The PDK used here is ASAP7 with modified .lib files: the timing, capacitance and power values were changed, while the .lef, .gds and wire RC files are unchanged. All results below are for the modified .lib, and differ from what the original PDK gives.

`src/rtl/adc_rx_pkg.sv`:
```
// adc_rx_pkg
// Shared definitions for the serial ADC frame receiver:
//   - adc_state_e      : receiver FSM state encoding
//   - DEF_*            : default parameter values used by the modules
//   - bit_cnt_w()      : width of the in-frame bit counter
//   - quiet_cnt_w()    : width of the inter-frame quiet counter
package adc_rx_pkg;

    typedef enum logic [1:0] {
        ST_IDLE  = 2'd0,
        ST_SHIFT = 2'd1,
        ST_QUIET = 2'd2
    } adc_state_e;

    localparam int DEF_NCH       = 2;
    localparam int DEF_DATA_W    = 12;
    localparam int DEF_FRAME_LEN = 16;
    localparam int DEF_LEAD      = 4;
    localparam int DEF_QUIET     = 2;

    // Bit counter spans 0..FRAME_LEN-1; kept at least 1 bit wide so a
    // degenerate one-bit frame still elaborates.
    function automatic int bit_cnt_w(input int frame_len);
        if (frame_len <= 1) begin
            return 1;
        end
        return $clog2(frame_len);
    endfunction

    // Quiet counter spans 0..QUIET-1 with one bit of headroom.
    function automatic int quiet_cnt_w(input int quiet);
        return $clog2(quiet) + 1;
    endfunction

endpackage

```
`src/rtl/adc_shift_lane.sv`:
```
// adc_shift_lane
// One ADC data line: a DATA_W-bit MSB-first shift register and a sticky
// lead-error bit that records any 1 seen in the leading bit positions.
// The next-state values are exported so the top level can capture a frame
// that includes the bit sampled on the final edge.
//
// Ports:
//   sclk       in   clock, rising edge
//   rst        in   asynchronous active-high reset
//   bit_idx    in   index of the bit sampled on this edge
//   sample_en  in   sdata is a frame bit on this edge
//   clr        in   frame complete: clear register and lead error
//   sdata      in   serial data for this lane
//   data_nxt   out  shift register value after this edge's sample
//   lead_nxt   out  lead-error value after this edge's sample
module adc_shift_lane
    import adc_rx_pkg::*;
#(
    parameter int DATA_W = DEF_DATA_W,
    parameter int LEAD   = DEF_LEAD,
    parameter int IDX_W  = bit_cnt_w(DEF_FRAME_LEN)
) (
    input  logic              sclk,
    input  logic              rst,
    input  logic [IDX_W-1:0]  bit_idx,
    input  logic              sample_en,
    input  logic              clr,
    input  logic              sdata,
    output logic [DATA_W-1:0] data_nxt,
    output logic              lead_nxt
);

    logic [DATA_W-1:0] shift_q;
    logic              lead_q;
    logic [DATA_W-1:0] shifted;
    logic              in_lead;
    logic              in_data;

    assign in_lead = int'(bit_idx) < LEAD;
    assign in_data = (int'(bit_idx) >= LEAD) && (int'(bit_idx) < LEAD + DATA_W);

    generate
        if (DATA_W == 1) begin : g_one_bit
            assign shifted = sdata;
        end else begin : g_multi_bit
            assign shifted = {shift_q[DATA_W-2:0], sdata};
        end
    endgenerate

    assign data_nxt = (sample_en && in_data) ? shifted : shift_q;
    assign lead_nxt = lead_q | (sample_en & in_lead & sdata);

    always_ff @(posedge sclk or posedge rst) begin
        if (rst) begin
            shift_q <= '0;
            lead_q  <= 1'b0;
        end else if (clr) begin
            shift_q <= '0;
            lead_q  <= 1'b0;
        end else begin
            shift_q <= data_nxt;
            lead_q  <= lead_nxt;
        end
    end

endmodule

```
`src/rtl/adc_serial_rx.sv`:
```
// adc_serial_rx
// Multi-channel SPI-style ADC frame receiver. Drives a shared chip select,
// samples NCH data lines for FRAME_LEN cycles, strips and checks LEAD
// leading bits, and presents DATA_W bits per channel in a valid/ready
// holding register with a sticky overrun flag. Single-shot on start, or
// back-to-back frames while cont is high.
//
// Ports:
//   sclk       in   clock, rising edge
//   rst        in   asynchronous active-high reset
//   start      in   one-cycle request for a single frame (IDLE only)
//   cont       in   continuous mode, frames repeat while high
//   sdata      in   serial data, channel i on bit i
//   cs_n       out  ADC chip select, active low, registered
//   dout       out  channel i sample at dout[i*DATA_W +: DATA_W]
//   valid      out  dout holds an unconsumed sample set
//   ready      in   consumer accepts dout when valid && ready
//   overrun    out  sticky: an unconsumed sample set was overwritten
//   frame_err  out  latest frame had a nonzero leading bit
//   busy       out  FSM not in IDLE
//
// state   | meaning
// --------+------------------------------------------------------------
// S_IDLE  | cs_n high, waiting for start or cont
// S_SHIFT | cs_n low, sampling one frame bit per edge
// S_QUIET | cs_n high for QUIET cycles before the next frame or IDLE
module adc_serial_rx
    import adc_rx_pkg::*;
#(
    parameter int NCH       = DEF_NCH,
    parameter int DATA_W    = DEF_DATA_W,
    parameter int FRAME_LEN = DEF_FRAME_LEN,
    parameter int LEAD      = DEF_LEAD,
    parameter int QUIET     = DEF_QUIET
) (
    input  logic                  sclk,
    input  logic                  rst,
    input  logic                  start,
    input  logic                  cont,
    input  logic [NCH-1:0]        sdata,
    output logic                  cs_n,
    output logic [NCH*DATA_W-1:0] dout,
    output logic                  valid,
    input  logic                  ready,
    output logic                  overrun,
    output logic                  frame_err,
    output logic                  busy
);

    localparam int BCW = bit_cnt_w(FRAME_LEN);
    localparam int QCW = quiet_cnt_w(QUIET);

    localparam logic [BCW-1:0] BIT_LAST   = BCW'(FRAME_LEN - 1);
    localparam logic [QCW-1:0] QUIET_LAST = QCW'(QUIET - 1);

    localparam logic [1:0] S_IDLE  = ST_IDLE;
    localparam logic [1:0] S_SHIFT = ST_SHIFT;
    localparam logic [1:0] S_QUIET = ST_QUIET;

    logic [1:0]            state;
    logic [BCW-1:0]        bit_cnt;
    logic [QCW-1:0]        quiet_cnt;
    logic                  sample_en;
    logic                  frame_done;
    logic                  accept;
    logic [NCH*DATA_W-1:0] data_nxt;
    logic [NCH-1:0]        lead_nxt;

    assign sample_en  = (state == S_SHIFT);
    assign frame_done = sample_en && (bit_cnt == BIT_LAST);
    assign accept     = valid && ready;
    assign busy       = (state != S_IDLE);

    generate
        for (genvar i = 0; i < NCH; i++) begin : g_lane
            adc_shift_lane #(
                .DATA_W (DATA_W),
                .LEAD   (LEAD),
                .IDX_W  (BCW)
            ) u_lane (
                .sclk      (sclk),
                .rst       (rst),
                .bit_idx   (bit_cnt),
                .sample_en (sample_en),
                .clr       (frame_done),
                .sdata     (sdata[i]),
                .data_nxt  (data_nxt[i*DATA_W +: DATA_W]),
                .lead_nxt  (lead_nxt[i])
            );
        end
    endgenerate

    always_ff @(posedge sclk or posedge rst) begin
        if (rst) begin
            state     <= S_IDLE;
            cs_n      <= 1'b1;
            bit_cnt   <= '0;
            quiet_cnt <= '0;
        end else begin
            case (state)
                S_IDLE: begin
                    if (start || cont) begin
                        state   <= S_SHIFT;
                        cs_n    <= 1'b0;
                        bit_cnt <= '0;
                    end
                end
                S_SHIFT: begin
                    if (bit_cnt == BIT_LAST) begin
                        state     <= S_QUIET;
                        cs_n      <= 1'b1;
                        quiet_cnt <= '0;
                    end else begin
                        bit_cnt <= bit_cnt + 1'b1;
                    end
                end
                S_QUIET: begin
                    if (quiet_cnt == QUIET_LAST) begin
                        // cont is re-evaluated here, so dropping it mid-frame
                        // still lets the current frame and its quiet time finish.
                        if (cont) begin
                            state   <= S_SHIFT;
                            cs_n    <= 1'b0;
                            bit_cnt <= '0;
                        end else begin
                            state <= S_IDLE;
                        end
                    end else begin
                        quiet_cnt <= quiet_cnt + 1'b1;
                    end
                end
                default: begin
                    state <= S_IDLE;
                    cs_n  <= 1'b1;
                end
            endcase
        end
    end

    // Frame completion wins over a plain accept; an accept on the same edge
    // only clears overrun while the fresh sample set stays valid.
    always_ff @(posedge sclk or posedge rst) begin
        if (rst) begin
            dout      <= '0;
            valid     <= 1'b0;
            overrun   <= 1'b0;
            frame_err <= 1'b0;
        end else if (frame_done) begin
            dout      <= data_nxt;
            frame_err <= |lead_nxt;
            valid     <= 1'b1;
            if (valid) begin
                overrun <= !ready;
            end
        end else if (accept) begin
            valid   <= 1'b0;
            overrun <= 1'b0;
        end
    end

endmodule

```
`config.mk`:
```
export PLATFORM = asap7
export DESIGN_NAME = adc_serial_rx
export DESIGN_NICKNAME = d
export VERILOG_FILES = /design/src/rtl/adc_rx_pkg.sv /design/src/rtl/adc_shift_lane.sv /design/src/rtl/adc_serial_rx.sv
export SDC_FILE = /design/constraint.sdc
export NUM_CORES = 1
export LEC_CHECK = 0
export ABC_AREA = 1
export BUFFER_PORTS_ARGS = -buffer_cell BUFx2_ASAP7_75t_R
export CAP_MARGIN = 20
export CELL_PAD_IN_SITES_DETAIL_PLACEMENT = 1
export CELL_PAD_IN_SITES_GLOBAL_PLACEMENT = 2
export CORE_AREA = 1 1 11.6 11.8
export CORNER = TC
export CTS_BUF_LIST = BUFx4_ASAP7_75t_R BUFx8_ASAP7_75t_R
export CTS_CLUSTER_DIAMETER = 30
export DETAILED_ROUTE_END_ITERATION = 16
export DIE_AREA = 0 0 12.6 12.8
export MAX_ROUTING_LAYER = M5
export PLACE_DENSITY_LB_ADDON = 0.1
export SYNTH_ARGS = -nofsm -noshare
export SYNTH_HDL_FRONTEND = slang
export SYNTH_HIERARCHICAL = 1
export SYNTH_MINIMUM_KEEP_SIZE = 0
export SYNTH_SLANG_ARGS = --single-unit
export TC_NLDM_LIB_FILES = /design/modified/asap7sc7p5t_AO_RVT_TT_nldm_211120.lib /design/modified/asap7sc7p5t_INVBUF_RVT_TT_nldm_220122.lib /design/modified/asap7sc7p5t_OA_RVT_TT_nldm_211120.lib /design/modified/asap7sc7p5t_SIMPLE_RVT_TT_nldm_211120.lib /design/modified/asap7sc7p5t_SEQ_RVT_TT_nldm_220123.lib
```
`constraint.sdc`:
```
# times in ps, capacitances in fF
create_clock -name sclk -period 485 [get_ports sclk]
set_input_delay 97 -clock sclk [delete_from_list [all_inputs] [get_ports sclk]]
set_output_delay 97 -clock sclk [all_outputs]
set_load 5 [all_outputs]
```
`asap7_excerpts/config.mk`:
```
# From asap7/config.mk (excerpt)
# The design's config.mk overrides what is set with ?=.
export DONT_USE_CELLS          = *x1p*_ASAP7* *xp*_ASAP7*
export DONT_USE_CELLS          += SDF* ICG*
export IO_PLACER_H             ?= M4
export IO_PLACER_V             ?= M5
export PLACE_DENSITY ?= 0.60
export MIN_ROUTING_LAYER       ?= M2
export MIN_CLK_ROUTING_LAYER   ?= M4
export MAX_ROUTING_LAYER       ?= M7
```
`asap7_excerpts/tech.lef`:
```
# From asap7/lef/asap7_tech_1x_201209.lef (excerpt)
LAYER M1
  TYPE ROUTING ;
  DIRECTION VERTICAL ;
  PITCH 0.036 ;
  WIDTH 0.018 ;
END M1
LAYER M2
  TYPE ROUTING ;
  DIRECTION HORIZONTAL ;
  WIDTH 0.018 ;
  PITCH 0.045 0.036 ;
END M2
LAYER M3
  TYPE ROUTING ;
  DIRECTION VERTICAL ;
  PITCH 0.036 ;
  WIDTH 0.018 ;
END M3
LAYER M4
  TYPE ROUTING ;
  DIRECTION HORIZONTAL ;
  PITCH 0.048 ;
  WIDTH 0.024 ;
END M4
LAYER M5
  TYPE ROUTING ;
  DIRECTION VERTICAL ;
  PITCH 0.048 ;
  WIDTH 0.024 ;
END M5
LAYER M6
  TYPE ROUTING ;
  DIRECTION HORIZONTAL ;
  PITCH 0.064 ;
  WIDTH 0.032 ;
END M6
LAYER M7
  TYPE ROUTING ;
  DIRECTION VERTICAL ;
  PITCH 0.064 ;
  WIDTH 0.032 ;
  TYPE ROUTING ;
  DIRECTION VERTICAL ;
END M7
# From asap7/lef/asap7sc7p5t_28_R_1x_220121a.lef (excerpt)
SITE asap7sc7p5t
  CLASS CORE ;
  SIZE 0.054 BY 0.270 ;
END asap7sc7p5t
```
`asap7_excerpts/setRC.tcl`:
```
# From asap7/setRC.tcl (excerpt)
# Resistance in kohm and capacitance in fF, per um of wire. Final timing uses extracted values instead.
set_layer_rc -layer M2 -resistance 4.62311E-02 -capacitance 1.84542E-01
set_layer_rc -layer M3 -resistance 3.63251E-02 -capacitance 1.53955E-01
set_layer_rc -layer M4 -resistance 2.03083E-02 -capacitance 1.89434E-01
set_layer_rc -layer M5 -resistance 1.93005E-02 -capacitance 1.71593E-01
set_layer_rc -layer M6 -resistance 1.18619E-02 -capacitance 1.76146E-01
set_layer_rc -layer M7 -resistance 1.25311E-02 -capacitance 1.47030E-01
set_wire_rc -signal -resistance 3.23151E-02 -capacitance 1.73323E-01
set_wire_rc -clock -resistance 5.13971E-02 -capacitance 1.44549E-01
```
`asap7_excerpts/modified/cells.lib`:
```
/* modified .lib (not the original values) */
/* Excerpt of the modified library that the flow read. Cells: for some kinds of gate, the type with
   the most total area after synthesis of run 1. It also covers part of the worst setup path after
   synthesis of run 1. Some of that path's arcs have their delay table, with only the index points
   near the path's slews and loads. Of an arc's conditions, only those that set its delay on the
   path are kept. The other tables are samples, cut to their first index points. All files have the
   units and conditions of the first. Other cells, attributes and tables are omitted. */
/* /design/modified/asap7sc7p5t_AO_RVT_TT_nldm_211120.lib (modified) */
library (asap7sc7p5t_AO_RVT_TT_nldm_211120) {
  delay_model : table_lookup;
  capacitive_load_unit (1,ff);
  leakage_power_unit : "1pW";
  time_unit : "1ps";
  voltage_unit : "1V";
  nom_voltage : 0.7;
  lu_table_template (delay_template_7x7_x1) {
    variable_1 : input_net_transition;
    variable_2 : total_output_net_capacitance;
  }
  cell (AOI21x1_ASAP7_75t_R) {
    area : 0.11664;
    leakage_power () {
      value : 128.229;
    }
    pin (Y) {
      direction : output;
      function : "(!A1 * !B) + (!A2 * !B)";
      timing () {
        related_pin : "B";
        timing_sense : negative_unate;
        timing_type : combinational;
        when : "(A1 * !A2)";
        cell_rise (delay_template_7x7_x1) {
          index_1 ("20, 40");
          index_2 ("0.36, 0.72, 1.44");
          values ( \
            "15.9541, 18.1543, 21.8662", \
            "20.5419, 23.3874, 28.4166" \
          );
        }
      }
    }
    pin (A1) {
      direction : input;
      capacitance : 0.934517;
    }
    pin (A2) {
      direction : input;
      capacitance : 0.809163;
    }
    pin (B) {
      direction : input;
      capacitance : 0.952871;
    }
  }
}
/* /design/modified/asap7sc7p5t_INVBUF_RVT_TT_nldm_220122.lib (modified) */
library (asap7sc7p5t_INVBUF_RVT_TT_nldm_211120) {
  lu_table_template (delay_template_7x7_x1) {
    variable_1 : input_net_transition;
    variable_2 : total_output_net_capacitance;
  }
  power_lut_template (power_template_7x7_x1) {
    variable_1 : input_transition_time;
    variable_2 : total_output_net_capacitance;
  }
  cell (BUFx5_ASAP7_75t_R) {
    area : 0.11664;
    pin (Y) {
      direction : output;
      function : "A";
      timing () {
        related_pin : "A";
        timing_sense : positive_unate;
        timing_type : combinational;
        cell_fall (delay_template_7x7_x1) {
          index_1 ("10, 20");
          index_2 ("2.88, 5.76, 11.52");
          values ( \
            "37.6024, 42.1876, 49.7109", \
            "43.4683, 48.0473, 55.5711" \
          );
        }
      }
    }
    pin (A) {
      direction : input;
      capacitance : 0.547923;
    }
  }
  cell (BUFx6f_ASAP7_75t_R) {
    area : 0.1458;
    leakage_power () {
      value : 339.696;
    }
    pin (Y) {
      direction : output;
      function : "A";
    }
    pin (A) {
      direction : input;
      capacitance : 1.0465;
    }
  }
  cell (INVx1_ASAP7_75t_R) {
    area : 0.04374;
    leakage_power () {
      value : 32.7416;
    }
    pin (Y) {
      direction : output;
      function : "!A";
      internal_power () {
        related_pin : "A";
        rise_power (power_template_7x7_x1) {
          index_1 ("5, 10");
          index_2 ("0.72, 1.44");
          values ( \
            "0.145891, 0.149708", \
            "0.139484, 0.143086" \
          );
        }
      }
    }
    pin (A) {
      direction : input;
      capacitance : 0.539337;
    }
  }
  cell (INVx2_ASAP7_75t_R) {
    area : 0.05832;
    pin (Y) {
      direction : output;
      function : "!A";
      timing () {
        related_pin : "A";
        timing_sense : negative_unate;
        timing_type : combinational;
        cell_rise (delay_template_7x7_x1) {
          index_1 ("40, 80");
          index_2 ("1.44, 2.88, 5.76");
          values ( \
            "13.0846, 17.6735, 24.4739", \
            "17.6219, 23.9735, 33.5283" \
          );
        }
        cell_fall (delay_template_7x7_x1) {
          index_1 ("40, 80");
          index_2 ("2.88, 5.76");
          values ( \
            "15.2017, 21.3237", \
            "20.1574, 28.7236" \
          );
        }
      }
    }
    pin (A) {
      direction : input;
      capacitance : 1.03774;
    }
  }
}
/* /design/modified/asap7sc7p5t_OA_RVT_TT_nldm_211120.lib (modified) */
library (asap7sc7p5t_OA_RVT_TT_nldm_211120) {
  lu_table_template (delay_template_7x7_x1) {
    variable_1 : input_net_transition;
    variable_2 : total_output_net_capacitance;
  }
  cell (OA21x2_ASAP7_75t_R) {
    area : 0.10206;
    leakage_power () {
      value : 115.584;
    }
    pin (Y) {
      direction : output;
      function : "(A1 * B) + (A2 * B)";
      timing () {
        related_pin : "A1";
        timing_sense : positive_unate;
        timing_type : combinational;
        cell_rise (delay_template_7x7_x1) {
          index_1 ("5, 10");
          index_2 ("1.44, 2.88, 5.76");
          values ( \
            "19.9832, 23.4771, 29.5413", \
            "21.424, 24.9156, 30.9723" \
          );
        }
      }
    }
    pin (A1) {
      direction : input;
      capacitance : 0.493669;
    }
    pin (A2) {
      direction : input;
      capacitance : 0.520553;
    }
    pin (B) {
      direction : input;
      capacitance : 0.509662;
    }
  }
}
/* /design/modified/asap7sc7p5t_SIMPLE_RVT_TT_nldm_211120.lib (modified) */
library (asap7sc7p5t_SIMPLE_RVT_TT_nldm_211120) {
  lu_table_template (delay_template_7x7_x1) {
    variable_1 : input_net_transition;
    variable_2 : total_output_net_capacitance;
  }
  power_lut_template (power_template_7x7_x1) {
    variable_1 : input_transition_time;
    variable_2 : total_output_net_capacitance;
  }
  cell (NAND2x1_ASAP7_75t_R) {
    area : 0.08748;
    leakage_power () {
      value : 50.1795;
    }
    pin (Y) {
      direction : output;
      function : "(!A) + (!B)";
      internal_power () {
        related_pin : "B";
        rise_power (power_template_7x7_x1) {
          index_1 ("5, 10");
          index_2 ("0.72, 1.44, 2.88");
          values ( \
            "0.273392, 0.284267, 0.293076", \
            "0.262636, 0.271157, 0.281013" \
          );
        }
      }
    }
    pin (A) {
      direction : input;
      capacitance : 0.792146;
    }
    pin (B) {
      direction : input;
      capacitance : 0.792265;
    }
  }
  cell (NAND3x2_ASAP7_75t_R) {
    area : 0.2916;
    pin (Y) {
      direction : output;
      function : "(!A) + (!B) + (!C)";
      timing () {
        related_pin : "A";
        timing_sense : negative_unate;
        timing_type : combinational;
        cell_rise (delay_template_7x7_x1) {
          index_1 ("40, 80");
          index_2 ("5.76, 11.52, 23.04");
          values ( \
            "29.7127, 40.7914, 62.7004", \
            "40.3043, 54.449, 76.9032" \
          );
        }
      }
    }
    pin (A) {
      direction : input;
      capacitance : 2.11507;
    }
    pin (B) {
      direction : input;
      capacitance : 2.0675;
    }
    pin (C) {
      direction : input;
      capacitance : 1.90774;
    }
  }
  cell (NOR2x1_ASAP7_75t_R) {
    area : 0.08748;
    leakage_power () {
      value : 77.139;
    }
    pin (Y) {
      direction : output;
      function : "(!A * !B)";
    }
    pin (A) {
      direction : input;
      capacitance : 0.821115;
    }
    pin (B) {
      direction : input;
      capacitance : 0.834088;
    }
  }
  cell (NOR2x2_ASAP7_75t_R) {
    area : 0.1458;
    pin (Y) {
      direction : output;
      function : "(!A * !B)";
      timing () {
        related_pin : "B";
        timing_sense : negative_unate;
        timing_type : combinational;
        cell_fall (delay_template_7x7_x1) {
          index_1 ("5, 10, 20");
          index_2 ("5.76, 11.52, 23.04");
          values ( \
            "17.9403, 29.3446, 52.0617", \
            "19.9655, 31.4374, 54.1797", \
            "24.2201, 35.6201, 58.3285" \
          );
        }
      }
    }
    pin (A) {
      direction : input;
      capacitance : 1.58325;
    }
    pin (B) {
      direction : input;
      capacitance : 1.68168;
    }
  }
  cell (OR3x1_ASAP7_75t_R) {
    area : 0.08748;
    leakage_power () {
      value : 81.9928;
    }
    pin (Y) {
      direction : output;
      function : "(A) + (B) + (C)";
      timing () {
        related_pin : "A";
        timing_sense : positive_unate;
        timing_type : combinational;
        cell_rise (delay_template_7x7_x1) {
          index_1 ("5, 10, 20");
          index_2 ("0.72, 1.44");
          values ( \
            "16.7639, 20.6199", \
            "18.8753, 22.724", \
            "22.4978, 26.3558" \
          );
        }
      }
    }
    pin (A) {
      direction : input;
      capacitance : 0.644745;
    }
    pin (B) {
      direction : input;
      capacitance : 0.602838;
    }
    pin (C) {
      direction : input;
      capacitance : 0.603149;
    }
  }
  cell (TIEHIx1_ASAP7_75t_R) {
    area : 0.04374;
    leakage_power () {
      value : 0.482258;
    }
    pin (H) {
      direction : output;
      function : "1";
    }
  }
}
/* /design/modified/asap7sc7p5t_SEQ_RVT_TT_nldm_220123.lib (modified) */
library (asap7sc7p5t_SEQ_RVT_TT_nldm_220123) {
  lu_table_template (delay_template_7x7) {
    variable_1 : input_net_transition;
    variable_2 : total_output_net_capacitance;
  }
  power_lut_template (passive_power_template_7x1) {
    variable_1 : input_transition_time;
  }
  cell (DFFASRHQNx1_ASAP7_75t_R) {
    area : 0.37908;
    leakage_power () {
      value : 187.561;
    }
    pin (QN) {
      direction : output;
      function : "IQN";
      timing () {
        related_pin : "CLK";
        timing_sense : non_unate;
        timing_type : rising_edge;
        cell_fall (delay_template_7x7) {
          index_1 ("5, 10");
          index_2 ("2.88, 5.76");
          values ( \
            "73.2655, 87.9034", \
            "75.1505, 89.7882" \
          );
        }
      }
    }
    pin (CLK) {
      direction : input;
      capacitance : 0.374948;
      internal_power () {
        when : "(!D * !RESETN * !SETN * !QN)";
        rise_power (passive_power_template_7x1) {
          index_1 ("5, 10");
          values ( \
            "0.38183, 0.377674" \
          );
        }
      }
    }
    pin (D) {
      direction : input;
      capacitance : 0.45496;
    }
    pin (RESETN) {
      direction : input;
      capacitance : 0.59923;
    }
    pin (SETN) {
      direction : input;
      capacitance : 0.874355;
    }
    ff (IQN,IQNN) {
      clear : "!SETN";
      clocked_on : "CLK";
      next_state : "!D";
      preset : "!RESETN";
    }
  }
}
```
# results with the modified .lib
; The excerpt's cells in the synthesized netlist of run 1
[synth_cells_by_type]
columns = lib_cell, count, area_um2
row1 = DFFASRHQNx1, 62, 23.503
row2 = NAND2x1, 117, 10.235
row3 = INVx1, 75, 3.280
row4 = AOI21x1, 25, 2.916
row5 = OA21x2, 24, 2.449
row6 = BUFx6f, 6, 0.875
row7 = NOR2x1, 6, 0.525
row8 = NAND3x2, 1, 0.292
row9 = NOR2x2, 2, 0.292
row10 = INVx2, 4, 0.233
row11 = TIEHIx1, 3, 0.131
row12 = BUFx5, 1, 0.117
row13 = OR3x1, 1, 0.087
row14 = types not in the excerpt (8), 29, 3.412
row15 = all cells, 356, 48.347

; Slew, load and delay along the worst setup path after synthesis of run 1
; Ideal clock, no wire load.
[synth_path_start]
kind = flip-flop to flip-flop
launch_clock_arrival_ps = 0.0
[synth_path_arcs]
columns = lib_cell, pins, edge_in_out, in_slew_ps, fanout, load_cap_fF, arc_delay_ps
row1 = DFFASRHQNx1, CLK to QN, rise to fall, 0.0, 5, 3.70, 75.6
row2 = INVx2, A to Y, fall to rise, 47.3, 1, 1.68, 14.7
row3 = NOR2x2, B to Y, rise to fall, 16.7, 9, 9.68, 30.6
row4 = NAND3x2, A to Y, fall to rise, 53.5, 7, 6.88, 35.6
row5 = INVx2, A to Y, rise to fall, 42.7, 5, 3.54, 17.0
row6 = BUFx3, A to Y, fall to fall, 18.8, 4, 2.99, 37.6
row7 = BUFx5, A to Y, fall to fall, 18.2, 10, 9.51, 51.9
row8 = AOI21x1, B to Y, fall to rise, 31.2, 1, 0.45, 19.2
[synth_capture]
arrival_ps = 282.2
required_time_ps = 454.1
path_slack_ps = 171.9

# results with the modified .lib
==> metrics.txt, run 1 <==
outcome completed; via count 2921; DRT Wirelength around 810 um; kind of critical path reg2reg; drt drc 0; cell family with most CP delay buffers and inverters; largest family of logic cells by synthesized area simple AND/OR/NAND/NOR gates; Worst Path Buf+Inv 2; adder and majority gate portion of the synthesized area 0; Skew-Pair Late Insertion Delay 97 ps; Max H-tree Level 3; max-slew violation count 0; Max VDD drop 5.824 mV; # fillers between 800 and 900; post_cts resized 0; area of the core about 110 um^2; clk sinks 62; Seq/Total Area, Yosys 0.4861; Hold Worst Slack roughly 23 ps; # hold bufs at CTS 0; Clk pin slew, worst setup/hold paths a little over 30 ps; top cell type's share of synthesized area 0.4861; Critical Path Start state[1]; Detail Route Antenna Nets 0; critical path arrival between 400 and 500 ps; initial DRC count 35; Layout Utilization 0.5010; Synth cell types 21; Avg Inst Size Synth between 0.1 and 0.15 um^2; CTS tree done; Seq cells post-synth 62; die area roughly 160 um^2; Clock Power Share 0.093; power share of the combinational group 0.522; via/cell ratio around 5.5; switching power total ~380 uW; PortBufs 35; Total GRT Usage 0.08490; M3 wire length 400 um; Fin Clk Skew about 5.6 ps; initial cell density of the core 0.4360; WL M2 approximately 340 um; critical path endpoint category register; Yosys top cell by area DFFASRHQNx1; Max-Cap Viols 0; Worst Path Max Fanout 28; Post-Syn Area 48.35 um^2; Startpoint Class register; Worst Tran Pin Value ~170 ps; largest cells by area after synthesis DFFASRHQNx1 (49%), NAND2x1 (21%), INVx1 (6.8%); commonest cells in the netlist NAND2x1 (117), INVx1 (75), DFFASRHQNx1 (62); Synth warnings 34; fmax between 2000 and 3000 MHz; Simple-Gate Fraction of Synth Area 0.2461; ys flop type DFFASRHQNx1; Rows 39; Relative slew margins 0.4657; pin count of the biggest net entering global routing 30; Hold Crit Class in2async; Seq. cell area 23.50 um^2; setup tns final 0 ps; Die W about 13 um; fin crit period 364.3 ps; RSZ-0062 raised after global routing no; GRT overflow 0; Crit-path slowest cell BUFx3; clk root buf BUFx4; Finish-stage setup viols 0; CP Data Required Time ~560 ps; vias in the first global route 3008; worst r2r src state[1]; M4 wire length between 30 and 40 um; Compound-Gate Fraction of Synth Area 0.1568; CTS max path bufs 2; PwrDens ~18000 nW/um^2; chip height around 13 um; final hold violations 0; CP peak stage delay roughly 97 ps; ys async rst share 1.000; cts bufs inserted 9; Routability Congestion 0.5395; I/O Pins 36; First-pass DRT Iterations 2; Seq pwr share 0.385; final critical-path share of the clock period 0.7510; most common cell in the netlist NAND2x1; Routed wire per std cell 1.523 um; gate count after technology mapping 356; crit path cell chain INVx2, NOR2x2, NAND3x2, BUFx3, OA21x2; Sw Ratio 0.3711; Internal approximately 640 uW; XOR/XNOR share of the synthesized area 0; HPWL after DPL about 580 um; Post-CTS Setup Inserts 0; fin nets about 460; area of the multi-input gates roughly 19 um^2; Ant. Diodes 0; first-pass GRT wire length between 1 and 1.5 mm; share of cells above drive strength 1 0.1850; Area growth, synth to finish 14.90%; Pleak between 0.02 and 0.025 uW
placed cells by master, fill, tap and decap left out:
| cell | n |
|---|---|
| NAND3x2 | 1 |
| NOR2x1 | 6 |
| TIEHIx1 | 62 |
| BUFx3 | 2 |
| BUFx2 | 35 |
| DFFASRHQNx1 | 62 |
| NAND2x2 | 1 |
| AOI21x1 | 25 |
| OA21x2 | 24 |
| OAI21x1 | 14 |
| NOR2x2 | 2 |
| BUFx4 | 10 |
| NAND3x1 | 2 |
| INVx3 | 2 |
| AO21x1 | 5 |
| INVx1 | 75 |
| NAND2x1 | 117 |
| INVx2 | 7 |
| OAI22x1 | 1 |
| OR3x1 | 1 |
metal layers:
layer | part of all wire | vias to the layer above | global-route usage
M7 | 0 | - | -
M5 | 0.040 | 0 | 0.02982
M3 | 0.49 | 79 | 0.1325
M6 | 0 | 0 | -
M1 | - | 1174 | -
M4 | 0.041 | 34 | 0.01652
M2 | 0.42 | 1634 | 0.1407
layout make-up:
type                            count  share of cell area
Tie cell                           62             0.04882
Sequential cell                    62              0.4231
Inverter                           79             0.06325
Clock inverter                      5            0.005774
Tap cell                           78             0.04094
Clock buffer                       10             0.01837
Timing Repair Buffer               37             0.04908
Multi-Input combinational cell    199              0.3507
power groups by stage:
| stage | logic [uW] | registers (uW) | clock network, uW |
|---|---|---|---|
| 2_1_floorplan | 487 | 393 | 0 |
| 3_3_place_gp | 530 | 398 | 0 |
| 3_5_place_dp | 535 | 398 | 0 |
| 4_1_cts | 536 | 391 | 96.7 |
| 5_1_grt | 560 | 395 | 102 |
| 6_report | 530 | 390 | 94.5 |
per-stage QoR:
step / instances / instance area, um^2 / setup WS [ps] / total power (uW)
CTS: 532 / 55.55 / 117.7 / 1024
global placement: 517 / 54.21 / 129.0 / 928.0
detailed placement: 517 / 54.21 / 124.4 / 933.1
floorplan: 415 / 50.93 / 171.9 / 880.0
global route: 532 / 55.55 / 100.9 / 1057
finish: 532 / 55.55 / 120.7 / 1014
state kept, by name (all words and copies together) (netlist names):
signal                 flops
bit_cnt                    4
cs_n                       1
overrun                    1
g_lane.u_lane/lead_q       2
frame_err                  1
g_lane.u_lane/shift_q     24
dout                      24
quiet_cnt                  2
state                      2
valid                      1
kinds of logic (layout without fill, tap and decap cells):
kind of cell	count (synthesis)	after routing
buffers and inverters	92	131
AO/OA/AOI/OAI	69	69
AND/OR/NAND/NOR	130	130
flip-flops	62	62
other	3	62
path summary, 6_finish.rpt:
kind | to | slack (ps) | depth (start not counted)
max | dout[15] | 121 | 5
min | g_lane[0].u_lane/shift_q[9] | 23 | 2
max reg2reg | dout[15] | 121 | 5
min reg2reg | frame_err | 61 | 1
max in group asynchronous | overrun | 310 | 3
min in group sclk | overrun | 27 | 4
Power figures use the tool's default switching activity.
==> run 2: changes to the inputs <==
Settings changed: CORE_AREA 1 1 11.6 11.8 to 1 1 12.6 12.8, DIE_AREA 0 0 12.6 12.8 to 0 0 13.6 13.8.
Clock period 485 ps to 310 ps, I/O delays scaled along.
# results with the modified .lib
==> metrics.txt, run 2 (synthesis results as in run 1) <==
M4 wire length approximately 37 um; Finish-stage setup viols 1; share of cells above drive strength 1 0.2296; setup tns final -10.46 ps; First-pass DRT Iterations 2; initial cell density of the core 0.3604; DP Worst Slack about 21 ps; area of the multi-input gates just under 20 um^2; PwrDens a little under 30000 nW/um^2; clk sinks 62; overall power ~1700 uW; # fillers roughly 900; Hold Crit Class in2reg; Die W 13.60 um; Max-Cap Viols 0; I/O Pins 36; Worst Tran Pin Value ~110 ps; WL M2 between 300 and 400 um; Total GRT Usage 0.07858; Ant. Diodes 0; cts bufs inserted 9; Skew-Pair Late Insertion Delay 99 ps; vias in the first global route between 3000 and 4000; Clk pin slew, worst setup/hold paths 30 ps; Routability Congestion ~0.55; Seq. cell area around 24 um^2; Worst Path Max Fanout 2; fin crit period ~320 ps; die area between 150 and 200 um^2; failing checks negative setup slack; via/cell ratio roughly 5.5; via count 3092; Max H-tree Level 3; Detail Route Antenna Nets 0; Startpoint Class register; DRT Wirelength between 800 and 900 um; Area growth, synth to finish 21.71%; Largest regs dout x24, g_lane.u_lane/shift_q x24, bit_cnt x4; final hold violations 0; CP Data Required Time between 200 and 250 ps; Routed wire per std cell approximately 1.5 um; fin nets around 480; area of the core about 130 um^2; RSZ-0062 raised after global routing yes; HPWL after DPL between 600 and 700 um; Rows 43; most frequent cells in the layout NAND2x1 (116), INVx1 (75), DFFASRHQNx1 (62), TIEHIx1 (62), BUFx2 (37); pin count of the biggest net entering global routing 30; chip height 13.80 um; final critical-path share of the clock period 1.034; PortBufs 35; clk root buf BUFx4; CTS tree done; Relative slew margins 0.6676; max-slew violation count 0; drt drc 0; critical path endpoint category output port; critical path arrival approximately 260 ps; final worst slack -10.46 ps; M3 wire length between 400 and 500 um; initial DRC count 40; Fin Clk Skew 5.302 ps; Pleak around 0.028 uW; Max VDD drop just under 7 mV; GRT overflow 0; most common cell after layout, fill and taps aside NAND2x1; first-pass GRT wire length between 1 and 1.5 mm; outcome complete, but fails checks; CTS max path bufs 2; kind of critical path reg2out; fmax 3120 MHz
## run 2: cell types whose count changed in the layout (fill, tap and decap cells not counted)
cell,previous run,this run
BUFx3,2,17
BUFx6f,0,5
BUFx8,0,3
BUFx2,35,37
INVx2,7,5
INVx3,2,0
INVx4,0,2
BUFx12f,0,1
BUFx4f,0,1
NAND2x1,117,116
NAND2x2,1,2
## run 2: area by class of cell
cell class	instances	share of cell area
sequential	62	0.3994
multi-input combinational	199	0.3320
timing repair buffer	61	0.08994
inverter	79	0.06021
tie	62	0.04609
tap	86	0.04262
clock buffer	13	0.02626
clock inverter	3	0.003469
## run 2: worst paths after layout
kind / start / endpoint / slack [ps] / cells past startpoint
setup / recovery: state[1] / busy / -10 / 3
hold / removal: cont / cs_n / 13 / 5
setup reg to reg: state[1] / dout[23] / 16 / 8
hold reg to reg: quiet_cnt[1] / quiet_cnt[1] / 63 / 1
max in group asynchronous: rst / dout[21] / 192 / 4
min in group asynchronous: rst / g_lane[0].u_lane/lead_q / 16 / 3
## run 2: timing repair
action	4_1_cts	5_1_grt
hold buffers	4	0
setup buffers	3	9
endpoints found under the hold margin	39	0
gates resized for setup	8	4
pin swaps	0	1
endpoints found under the setup margin	1	51
## run 2: metrics by stage
step,instances,area [um^2],util,hold slack [ps]
floorplan,415,50.96,-,56.57
global placement,533,55.32,0.4123,61.46
detailed placement,533,55.32,0.4123,61.64
CTS,556,57.97,0.4321,9.030
global route,565,58.84,0.4386,7.659
finish,565,58.84,0.4386,13.10
## run 2: power breakdown
part           total [uW]  leakage [uW]  internal [uW]  switching, uW
sequential            606       0.00680            552           54.8
clock                 188       0.00172            112           76.0
combinational         921        0.0190            445            477
## run 2: layer usage
metal,up-vias,global-route usage,share of wire
M2,1744,0.1380,0.44
M7,-,-,0
M5,0,0.02831,0.040
M3,94,0.1147,0.48
M6,0,-,0
M4,31,0.01618,0.043
M1,1223,-,-
## run 2: critical path, stage by stage (launching register included)
cell and delay (ps):
DFFASRHQNx1 74, BUFx6f 38, NAND2x2 13, BUFx6f 34
==> run 3: changes to the inputs <==
Settings changed: PLACE_DENSITY set to 0.77, PLACE_DENSITY_LB_ADDON 0.1 to not set, SETUP_SLACK_MARGIN set to 20.0, TNS_END_PERCENT set to 100.
# results with the modified .lib
==> metrics.txt, run 3 (synthesis results as in run 1) <==
Die W 13.60 um; most common cell after layout, fill and taps aside NAND2x1; die area between 150 and 200 um^2; I/O Pins 36; Routability Congestion between 0.5 and 0.6; Rows 43; Hold Worst Slack roughly 14 ps; Ant. Diodes 0; Clk pin slew, worst setup/hold paths 30 ps; pin count of the biggest net entering global routing 30; max-slew violation count 0; outcome complete, but fails checks; Worst Path Max Fanout 2; Max H-tree Level 3; via count approximately 3100; fin cells slightly below 600; Max VDD drop 6.698 mV; final worst slack -10.09 ps; PortBufs 35; PwrDens 29980 nW/um^2; via/cell ratio 5.406; vias in the first global route roughly 3100; clk sinks 62; kind of critical path reg2out; failing checks negative setup slack; Crit-path slowest cell DFFASRHQNx1; first-pass GRT wire length approximately 1.4 mm; Hold Crit Class in2async; initial DRC count 59; most frequent cells in the layout NAND2x1 (115), INVx1 (74), DFFASRHQNx1 (62), TIEHIx1 (62), BUFx6f (34); Routed wire per std cell ~1.5 um; critical path arrival roughly 260 ps; CP peak stage delay about 73 ps; fmax about 3100 MHz; GRT overflow 0; most frequent CP cell BUFx6f; final hold violations 0; Max-Cap Viols 0; area of the core 134.2 um^2; critical path endpoint category output port; chip height around 14 um; Largest regs dout x24, g_lane.u_lane/shift_q x24, bit_cnt x4; Worst Tran Pin Value about 120 ps; RSZ-0062 raised after global routing yes; cell family with most CP delay flip-flops; Finish-stage setup viols 1; CP Data Required Time around 250 ps; fin crit period 320.1 ps; initial cell density of the core 0.3604; clk root buf BUFx4; drt drc 0; cts bufs inserted 9; placed insts 532; DP Area around 55 um^2; Fin Clk Skew 4.923 ps; Skew-Pair Late Insertion Delay 99 ps; First-pass DRT Iterations 2; Startpoint Class register; Final Instance Area roughly 63 um^2; CTS max path bufs 2; DRT Wirelength roughly 870 um; crit path cell chain BUFx6f, NAND2x2, BUFx6f; Pleak between 0.03 and 0.04 uW; Total GRT Usage 0.07894; CTS tree done; fin nets between 400 and 500; Area growth, synth to finish 29.74%; Relative slew margins 0.6290; Detail Route Antenna Nets 0; Worst Path Buf+Inv 2; final critical-path share of the clock period 1.033; share of cells above drive strength 1 0.2586; HPWL after DPL approximately 620 um
## run 3: cell types whose count changed in the layout (fill, tap and decap cells not counted), sizes merged
cell / before / now
BUF: 74 / 90
## run 3: final cells by class
cell class / instances / area [um^2]
clock buffer: 13 / 1.545
clock inverter: 3 / 0.2041
fill: 909 / 71.44
inverter: 79 / 3.558
multi-input combinational: 199 / 19.60
sequential: 62 / 23.50
tap: 86 / 2.508
tie: 62 / 2.712
timing repair buffer: 77 / 9.098
## run 3: path summary, 6_finish.rpt
kind                              startpoint                          end  slack [ps]  depth (start not counted)
worst max register to register      state[1]                      dout[9]          30                          8
min in group sclk                      ready                      overrun          16                          5
max in group asynchronous                rst                      dout[0]         178                          4
worst min-delay path                     rst  g_lane[0].u_lane/shift_q[8]          14                          3
worst min register to register  quiet_cnt[1]                 quiet_cnt[1]          62                          1
worst max-delay path                state[1]                         busy         -10                          3
## run 3: metrics by stage
step / setup WS [ps] / total power [uW] / setup TNS, ps / utilization
after floorplan: 19.42 / 1384 / 0 / -
after global placement: 13.04 / 1482 / 0 / 0.4122
after detailed placement: 7.590 / 1490 / 0 / 0.4122
after CTS: -15.25 / 1767 / -15.25 / 0.4439
after global routing: -22.49 / 1953 / -22.49 / 0.4675
final: -10.09 / 1881 / -10.09 / 0.4675
## run 3: metal layers
layer / GRT usage / vias up / wire, um
M7: - / - / 0
M6: - / 0 / 0
M5: 0.02787 / 0 / 29
M4: 0.01661 / 36 / 42
M3: 0.1189 / 96 / 447
M2: 0.1343 / 1754 / 351
M1: - / 1255 / -
## run 3: what timing repair did
action | 4_1_cts | 5_1_grt
setup buffers | 13 | 16
hold buffers | 4 | 0
endpoints found under the setup margin | 82 | 30
hold endpoints to repair | 43 | 0
gates resized for setup | 42 | 55
pin swaps | 1 | 0
## run 3: worst min-delay path: stages
cell   delay (ps)
BUFx2          23
BUFx2          32
INVx1          37
## run 3: report_power, final
| part | internal [uW] | switching (uW) | leakage (uW) | total [uW] |
|---|---|---|---|---|
| Clock | 112 | 73.9 | 0.00172 | 186 |
| Sequential | 552 | 51.6 | 0.00680 | 603 |
| Combinational | 586 | 505 | 0.0247 | 1090 |
